--- src/rtl/compare_4bit.sv ---
// Registered unsigned magnitude comparator: emits a 2-bit A-vs-B relation code
// with a valid flag, one cycle after the operands are sampled.
module compare_4bit #(
  parameter int unsigned WIDTH = 4
) (
  input  logic             clk,
  input  logic             rst,
  input  logic             in_valid,
  input  logic [WIDTH-1:0] a,
  input  logic [WIDTH-1:0] b,
  output logic [1:0]       o,
  output logic             out_valid
);

  localparam int unsigned CODE_W = 2;

  localparam logic [CODE_W-1:0] CODE_NONE = 2'b00;
  localparam logic [CODE_W-1:0] CODE_GT   = 2'b01;
  localparam logic [CODE_W-1:0] CODE_LT   = 2'b10;
  localparam logic [CODE_W-1:0] CODE_EQ   = 2'b11;

  logic              decided;
  logic              a_wins;
  logic [CODE_W-1:0] code_c;

  // Scan from the MSB down; the first differing bit fixes the relation.
  always_comb begin
    decided = 1'b0;
    a_wins  = 1'b0;
    for (int i = WIDTH - 1; i >= 0; i--) begin
      if (!decided && (a[i] != b[i])) begin
        decided = 1'b1;
        a_wins  = a[i];
      end
    end
    if (!decided) begin
      code_c = CODE_EQ;
    end else if (a_wins) begin
      code_c = CODE_GT;
    end else begin
      code_c = CODE_LT;
    end
  end

  // o holds across idle cycles so downstream can still read the last relation.
  always_ff @(posedge clk) begin
    if (rst) begin
      o         <= CODE_NONE;
      out_valid <= 1'b0;
    end else if (in_valid) begin
      o         <= code_c;
      out_valid <= 1'b1;
    end else begin
      out_valid <= 1'b0;
    end
  end

endmodule

--- config.mk ---
export PLATFORM = asap7
export DESIGN_NAME = compare_4bit
export DESIGN_NICKNAME = d
export VERILOG_FILES = /design/src/rtl/compare_4bit.sv
export SDC_FILE = /design/constraint.sdc
export NUM_CORES = 1
export LEC_CHECK = 0
export BUFFER_PORTS_ARGS = -buffer_cell BUFx2_ASAP7_75t_R
export CORE_AREA = 0.5 0.5 4.6 4.8
export CORNER = WC
export CTS_CLUSTER_DIAMETER = 30
export DETAILED_ROUTE_END_ITERATION = 16
export DIE_AREA = 0 0 5.1 5.3
export PLACE_DENSITY_LB_ADDON = 0.15
export SETUP_SLACK_MARGIN = 40.0
export SYNTH_ARGS = -nofsm -noshare
export SYNTH_HDL_FRONTEND = slang
export SYNTH_SLANG_ARGS = --single-unit
--- constraint.sdc ---
# times in ps, capacitances in fF
create_clock -name clk -period 430 [get_ports clk]
set_input_delay 64.5 -clock clk [delete_from_list [all_inputs] [get_ports clk]]
set_output_delay 64.5 -clock clk [all_outputs]
set_load 10 [all_outputs]
==> results of run 1 <==
==> stage by stage <==
stage / worst slack [ps] / hold slack (ps) / instance area [sq um]
6_report: 160.1 / 51.88 / 5.584
3_3_place_gp: 174.7 / 97.55 / 5.293
3_5_place_dp: 174.7 / 96.22 / 5.293
2_1_floorplan: 192.5 / 66.71 / 3.470
5_1_grt: 151.2 / 53.07 / 5.584
4_1_cts: 158.4 / 53.14 / 5.584
==> registers in the layout, summed over array words and instances, names as in the netlist <==
name       cells
out_valid      1
o              2
==> critical path, stage by stage, from the launching register on <==
cell	delay [ps]
DFFHQNx1	71
INVx1	24
BUFx2	62
==> logic make-up after synthesis <==
| family | count (synthesis) |
|---|---|
| XOR/XNOR | 2 |
| flip-flops | 3 |
| AND/OR/NAND/NOR | 7 |
| AO/OA/AOI/OAI | 8 |
| buffers and inverters | 11 |
==> final cells by class <==
type / instances / share of cell area, %
multi-input cells: 17 / 37.60
repair buffers: 13 / 16.97
flip-flops and latches: 3 / 15.67
well taps: 30 / 15.67
inverters: 11 / 8.877
clock buffers: 4 / 5.222
==> per-layer routing <==
metal | track usage (%) | vias to the layer above
M7 | 0 | -
M6 | 0 | 0
M5 | 1.664 | 0
M4 | 1.770 | 9
M3 | 5.753 | 18
M2 | 4.878 | 135
M1 | - | 131
==> power by group <==
| group | internal [mW] | leakage [nW] | switching (mW) |
|---|---|---|---|
| Clock | 0.00721 | 3.77 | 0.00309 |
| Combinational | 0.00335 | 41.0 | 0.00466 |
| Sequential | 0.00712 | 8.52 | 0.000160 |
| Total | 0.0177 | 53.3 | 0.00791 |
==> synth_stat cells <==
| master | n | area, sq um |
|---|---|---|
| OR2x2 | 1 | 0.08748 |
| AND4x1 | 1 | 0.1021 |
| OAI21x1 | 2 | 0.2333 |
| OA211x2 | 2 | 0.2333 |
| NAND2x1 | 2 | 0.1750 |
| INVx1 | 10 | 0.4374 |
| AOI211x1 | 1 | 0.1750 |
| AO22x1 | 1 | 0.1312 |
| XNOR2x1 | 2 | 0.3499 |
| AO221x1 | 1 | 0.1458 |
| AND2x4 | 1 | 0.1458 |
| AND3x1 | 1 | 0.08748 |
| DFFHQNx1 | 3 | 0.8748 |
| OR3x1 | 1 | 0.08748 |
| INVx2 | 1 | 0.05832 |
| AOI22x1 | 1 | 0.1458 |
==> path summary, 6_finish.rpt <==
check / depth (start not counted) / slack (ps) / endpoint
setup reg to reg: 2 / 266 / o[1]
setup / recovery: 2 / 160 / o[0]
hold / removal: 2 / 52 / o[0]
hold reg to reg: 2 / 95 / o[1]
==> flow_summary.yaml, run 1 <==
status:
  status: "finished, final reports clean"
setup_path:
  cp.arrival_ps: 205
  path_class: "reg -> out"
  critPathRequiredTime_ps: 366
  cp_max_fo: 2
  startpoint: "o[0]"
  startpoint_type: "register"
  r2r_start: "o[1]"
  cp-end-kind: "primary output"
synth:
  syn_area_sq_um: 3.470
  ys_types: 16
  synth_seq_cells: 3
  synth-compound-area-share_pct: 30.67
  synth_comb_area_leader: "compound AO/OA/AOI/OAI gates"
  seq_area_frac_synth_pct: 25.21
  syn-instance-count: 31
  synthAdderAreaFrac_pct: 0
  syn-num-nets: 42
  synth_warnings: 1
  synth_area_per_cell_sq_um: 0.1119
  synth_xor_area_share_pct: 10.08
  synthSimpleGateAreaFrac_pct: 19.75
grt:
  grt_pass1_vias: 310
  grt_pass1_wl_microns: 94
  track_usage_pct: 2.870
  grt-ovfl-total: 0
  grt_max_degree: 6
drt:
  post_drt_wl_per_cell_microns: 0.6667
  drt-total-wl_microns: 52
  num_vias: 293
  drc: 0
  wl_m2_microns: 18
  firstDrtPassIters: 1
  wl_m4_microns: 6
  route.m3.wl_microns: 24
  ant_nets: 0
  first_iter_violations: 0
  routed_via_density: 3.756
  highest_layer: "M5"
finish:
  final_common_cell: "BUFx2"
  fillers: 101
  instances_no_fill: 78
  seqCellArea_sq_um: 0.8748
  multi_input_area_sq_um: 2.100
  nets: 60
  mostFrequentLayoutCells: "BUFx2, INVx1, DFFHQNx1"
  drive_above_1_share_pct: 45.83
  finish.utilization_pct: 34.04
  area_delta_synth_final_pct: 60.93
  antenna_cells: 0
min_path:
  min_path_type: "in -> reg"
  hp-start: "in_valid"
clock_network:
  ctsHoldBuffers: 0
  cts_tree: "done"
  cts_buffer_depth: 2
  clockRootBuffer: "BUFx2"
  cts_setup_buffers: 0
  cts_max_level: 1
  clk_latency_ps: 48
  cts_buffers: 3
  clk_pin_slew_ps: 14
  cts_sinks: 3
  cts_resized: 0
pwr:
  ir_worst_vdd_mv: 1.412
  finalPower_mw: 0.02564
  p_leak_nw: 53.28
  powerDensity_nw_per_um2: 4592
run:
  max_cap_violations: 0
placed_design:
  placedCellCount: 74
  gp_congestion: 0.4722
  dp_hpwl_microns: 49.20
  place.port_buffers: 13
timing:
  finalSetupTns_ps: 0
  period_minus_slack_ps: 269.9
  setup_viol_count_final: 0
  grt_setup_unrepaired: "no"
  fmax_ghz: 3.705
  finalMaxSlewViolations: 0
  hold_viol_final: 0
  fin_skew_ps: 0
  finalCritPeriodShare_pct: 62.77
  max_slew_margin_pct: 74.94
  tightestPinTransition_ps: 80.21
floorplan:
  boundaryPins: 14
  die_w_microns: 5.100
  row_count: 15
  start_util_pct: 21.16
  core_area_sq_um: 16.40
  die_area_sq_um: 27.03
  die_h_microns: 5.300
No activity file was read; power rests on OpenSTA's default activity.
==> inputs of run 2 (changes only) <==
--- a/config.mk
+++ b/config.mk
@@ -5,6 +5,7 @@
 export SDC_FILE = /design/constraint.sdc
 export NUM_CORES = 1
 export LEC_CHECK = 0
+export ABC_AREA = 1
 export BUFFER_PORTS_ARGS = -buffer_cell BUFx2_ASAP7_75t_R
 export CORE_AREA = 0.5 0.5 4.6 4.8
 export CORNER = WC
==> constraint.sdc (replaced) <==
# times in ps, capacitances in fF
create_clock -name clk -period 256 [get_ports clk]
set_input_delay 38.4 -clock clk [delete_from_list [all_inputs] [get_ports clk]]
set_output_delay 38.4 -clock clk [all_outputs]
set_load 10 [all_outputs]
==> run 2 against run 1 <==
  * First-iteration DRC count stayed put
  * Clock-buffer cell count stayed put
  * Critical path depth stayed put
  * Utilization is 3.9 points higher
  * Cell count is 5.1% higher
  * Sequential share of layout area is 1.6 points lower
  * Sequential power is 69% higher
  * Critical endpoint unchanged
  * Largest cell class unchanged
  * Largest power group unchanged
==> flow_summary.yaml, run 2 <==
pwr:
  ir_worst_vdd_mv: 2.414
  p_leak_nw: 63.94
  powerDensity_nw_per_um2: 7496
clock_network:
  clk_latency_ps: 49
  cts_sinks: 3
  cts_buffers: 3
  cts_buffer_depth: 2
  clk_pin_slew_ps: 14
  cts_tree: "done"
  cts_max_level: 1
  cts_setup_buffers: 0
  clockRootBuffer: "BUFx2"
finish:
  mostFrequentLayoutCells: "BUFx2, INVx1, NOR2x1, NAND2x1"
  drive_above_1_share_pct: 42.31
  nets: 64
  instances_no_fill: 82
  antenna_cells: 0
  final_common_cell: "BUFx2"
  design_area_sq_um: 6.226
  top_regs: "o x2, out_valid x1"
  area_delta_synth_final_pct: 59.92
  regMostFlops: "o"
  largest_reg_flops: 2
drt:
  first_iter_violations: 0
  route.m3.wl_microns: 23
  wl_m4_microns: 5
  drc: 0
  routed_via_density: 3.622
  wl_m2_microns: 20
  highest_layer: "M5"
  ant_nets: 0
  firstDrtPassIters: 1
  post_drt_wl_per_cell_microns: 0.6463
  num_vias: 297
  drt-total-wl_microns: 53
grt:
  track_usage_pct: 3.339
  grt-ovfl-total: 0
  grt_max_degree: 4
  grt_pass1_vias: 318
  grt_pass1_wl_microns: 104
synth:
  synthFlopType: "DFFHQNx1"
  synth.largest_area_cell: "DFFHQNx1"
  async_flop_share_pct: 0
  synth_most_common_cell: "INVx1"
  synthTopCellsByCount: "INVx1, NAND2x1, NOR2x1"
  syn-instance-count: 35
  synth_warnings: 1
  synth_seq_cells: 3
  syn-num-nets: 46
  seq_area_frac_synth_pct: 22.47
  synth_area_leaders: "DFFHQNx1, NAND2x1, NOR2x1"
  yosysTopAreaCellShare_pct: 22.47
  syn_area_sq_um: 3.893
  synth_area_per_cell_sq_um: 0.1112
  ys_types: 15
setup_path:
  cp.arrival_ps: 187
  slowest_stage: "DFFHQNx1"
  cp_max_fo: 2
  path_class: "reg -> out"
  cp_cell_sequence: "INVx1 -> BUFx6f"
  ff2ff_setup_slack_ps: 93
  startpoint_type: "register"
  critPathRequiredTime_ps: 218
  slowest_delay_ps: 77
  cp-end-kind: "primary output"
timing:
  grt_setup_unrepaired: "yes"
  hold_slack_ps: 10.56
  finalSetupTns_ps: 0
  fmax_ghz: 4.439
  fin_skew_ps: 0
  setup_viol_count_final: 0
  finalCritPeriodShare_pct: 88.01
  finalMaxSlewViolations: 0
  hold_viol_final: 0
  max_slew_margin_pct: 84.36
  tightestPinTransition_ps: 50.06
  period_minus_slack_ps: 225.3
floorplan:
  row_count: 15
  die_area_sq_um: 27.03
  die_w_microns: 5.100
  start_util_pct: 23.73
  boundaryPins: 14
  die_h_microns: 5.300
  core_area_sq_um: 16.40
placed_design:
  gp_congestion: 0.4722
  placed_area_sq_um: 5.715
  place.port_buffers: 13
  dp_hpwl_microns: 50.90
  placedCellCount: 78
min_path:
  min_path_type: "in -> reg"
run:
  max_cap_violations: 0
status:
  status: "finished, final reports clean"
## run 2: changes by cell type in the layout (fill, tap and decap cells not counted), sizes merged, moves of 2 or more
| cell | before | now |
|---|---|---|
| AO21 | 0 | 2 |
| INV | 11 | 9 |
| NAND2 | 2 | 4 |
| NAND3 | 0 | 2 |
| NOR2 | 0 | 5 |
| OA211 | 2 | 0 |
| XNOR2 | 2 | 0 |
| XOR2 | 0 | 3 |
## run 2: worst max-delay path, delay by kind of cell (launching register included)
kind / cells / cell delay (ps)
buffers and inverters: 2 / 60
DFF: 1 / 77
## run 2: metal layers
metal,vias to the layer above,GRT usage (%)
M1,137,-
M7,-,0
M3,16,6.120
M4,7,1.239
M5,0,2.829
M6,0,0
M2,137,6.300
## run 2: what timing repair did
item	4_1_cts	5_1_grt
resized for setup	9	0
hold buffers	0	0
endpoints found under the setup margin	3	3
pin swaps	0	0
## run 2: logic make-up (layout without fill, tap and decap cells)
group / count (synthesis) / after routing / share of synthesized area (%)
simple gates: 14 / 14 / 37.08
flops: 3 / 3 / 22.47
compound gates: 6 / 6 / 16.48
xor+xnor: 3 / 3 / 13.11
buf+inv: 9 / 26 / 10.86
## run 2: worst paths after layout
kind,from,endpoint,depth (start not counted)
max reg2reg,o[1],o[1],2
min,in_valid,o[0],2
min reg2reg,o[1],o[1],2
max,o[0],o[0],2
## run 2: metrics by stage
stage	worst slack, ps	power [mW]	utilization, %
final	30.70	0.04667	37.96
after global routing	23.05	0.04862	37.96
after CTS	29.47	0.04714	37.96
after detailed placement	14.35	0.02848	34.84
after global placement	14.29	0.02847	34.84
after floorplan	60.40	0.02383	-
## run 2: report_power, final
part | leakage [nW] | total [mW] | switching, mW | internal, mW
sequential | 8.53 | 0.0123 | 0.000342 | 0.0120
clock | 3.77 | 0.0172 | 0.00510 | 0.0121
combinational | 51.6 | 0.0171 | 0.00992 | 0.00716
## run 2: final cells by class
type                    instances  area, sq um
repair buffers                 13        1.166
multi-input cells              23        2.595
inverters                       9       0.4228
fillers                        91        10.18
well taps                      30       0.8748
flip-flops and latches          3       0.8748
clock buffers                   4       0.2916
==> inputs of run 3 (changes only) <==
==> constraint.sdc (replaced) <==
# times in ps, capacitances in fF
create_clock -name clk -period 202 [get_ports clk]
set_input_delay 30.3 -clock clk [delete_from_list [all_inputs] [get_ports clk]]
set_output_delay 30.3 -clock clk [all_outputs]
set_load 10 [all_outputs]
==> run 3 against run 2 <==
  * Die area unchanged
  * Clock-buffer cell count is the same
  * The flow now finishes with violations (negative setup slack)
  * Cell count rose by 2.4%
  * Sequential power grew 28%
  * Critical path depth is the same
  * Clock skew did not move
  * Power rose by 33%
  * Non-clock buffer count increased by 2
==> flow_summary.yaml, run 3 (synthesis results as in run 2) <==
pwr:
  ir_worst_vdd_mv: 2.177
  p_leak_nw: 76.27
  powerDensity_nw_per_um2: 9206
clock_network:
  cts_setup_buffers: 0
  cts_sinks: 3
  cts_tree: "done"
  clockRootBuffer: "BUFx2"
  cts_buffers: 3
  cts_buffer_depth: 2
  clk_pin_slew_ps: 14
  cts_max_level: 1
  clk_latency_ps: 50
finish:
  nets: 66
  antenna_cells: 0
  fillers: 96
  mostFrequentLayoutCells: "BUFx2, BUFx6f, INVx2"
  largest_reg_flops: 2
  regMostFlops: "o"
  final_common_cell: "BUFx2"
  top_regs: "o x2, out_valid x1"
  drive_above_1_share_pct: 50.00
  area_delta_synth_final_pct: 72.65
  design_area_sq_um: 6.721
  finish.utilization_pct: 40.98
grt:
  grt_pass1_vias: 307
  grt_pass1_wl_microns: 102
  grt_max_degree: 4
  grt-ovfl-total: 0
  track_usage_pct: 3.310
timing:
  period_minus_slack_ps: 218.0
  setup_viol_count_final: 3
  grt_setup_unrepaired: "yes"
  tightestPinTransition_ps: 50.72
  finalWorstSetupSlack_ps: -15.98
  max_slew_margin_pct: 84.15
  fin_skew_ps: 0
  fmax_ghz: 4.588
  finalCritPeriodShare_pct: 107.9
  finalMaxSlewViolations: 0
  hold_viol_final: 0
setup_path:
  startpoint_type: "register"
  cp_max_fo: 2
  cp.arrival_ps: 188
  slowest_delay_ps: 83
  cp-end-kind: "primary output"
  slowest_stage: "DFFHQNx1"
  cp_cell_sequence: "INVx2 -> BUFx6f"
  critPathRequiredTime_ps: 172
  path_class: "reg -> out"
drt:
  drc: 0
  firstDrtPassIters: 2
  drt-total-wl_microns: 56
  ant_nets: 0
  routed_via_density: 3.738
  num_vias: 314
  first_iter_violations: 1
  post_drt_wl_per_cell_microns: 0.6667
floorplan:
  start_util_pct: 23.73
  die_area_sq_um: 27.03
  die_w_microns: 5.100
  row_count: 15
  die_h_microns: 5.300
  boundaryPins: 14
  core_area_sq_um: 16.40
placed_design:
  place.port_buffers: 13
  dp_hpwl_microns: 52
  gp_congestion: 0.4722
  placed_area_sq_um: 5.919
status:
  status: "finished with violations"
  violations: "negative setup slack"
run:
  max_cap_violations: 0
min_path:
  min_path_type: "in -> reg"
run 3: area by class of cell:
type	instances	area [sq um]	area share, %
Sequential cell	3	0.8748	13.02
Inverter	9	0.4666	6.941
Multi-Input combinational cell	23	2.595	38.61
Clock buffer	4	0.2916	4.338
Timing Repair Buffer	15	1.618	24.08
Tap cell	30	0.8748	13.02
run 3: path summary, 6_finish.rpt:
kind	startpoint	end	slack (ps)	cells after the start
max	o[1]	o[1]	-16	2
min	in_valid	o[0]	0.5	2
max reg2reg	o[1]	o[1]	31	2
min reg2reg	o[1]	o[1]	100	2
run 3: metal layers:
| layer | GRT usage [%] | up-vias | wire, microns |
|---|---|---|---|
| M4 | 0.7080 | 8 | 5 |
| M5 | 3.494 | 0 | 5 |
| M3 | 5.141 | 21 | 23 |
| M2 | 7.270 | 145 | 22 |
| M6 | 0 | 0 | 0 |
| M7 | 0 | - | 0 |
| M1 | - | 140 | - |
run 3: where the power goes:
| group | switching, mW | leakage [nW] | internal [mW] |
|---|---|---|---|
| combinational | 0.0127 | 64.0 | 0.0109 |
| sequential | 0.000656 | 8.53 | 0.0152 |
| clock | 0.00695 | 3.77 | 0.0153 |
run 3: worst max-delay path, delay by kind of cell (launching register included):
family | cells | cell delay (ps)
buf+inv | 2 | 53
flops | 1 | 83
run 3: what timing repair did:
| item | 4_1_cts | 5_1_grt |
|---|---|---|
| cloned | 0 | 0 |
| resized for setup | 21 | 0 |
| setup endpoints to repair | 5 | 5 |
| pin swaps | 5 | 6 |
| hold buffers | 0 | 0 |
run 3: stage by stage:
| stage | power [mW] | TNS, ps | hold slack (ps) | std cells | setup WS (ps) |
|---|---|---|---|---|---|
| after global placement | 0.03692 | -60.50 | 55.30 | 80 | -30.31 |
| final | 0.06188 | -37.49 | 0.4854 | 84 | -15.98 |
| after global routing | 0.06385 | -54.35 | 1.055 | 84 | -21.32 |
| after detailed placement | 0.03698 | -59.49 | 55.02 | 80 | -30.41 |
| after CTS | 0.06232 | -39.29 | 0.03476 | 84 | -16.32 |
| after floorplan | 0.03048 | 0 | 24.35 | 35 | 14.50 |
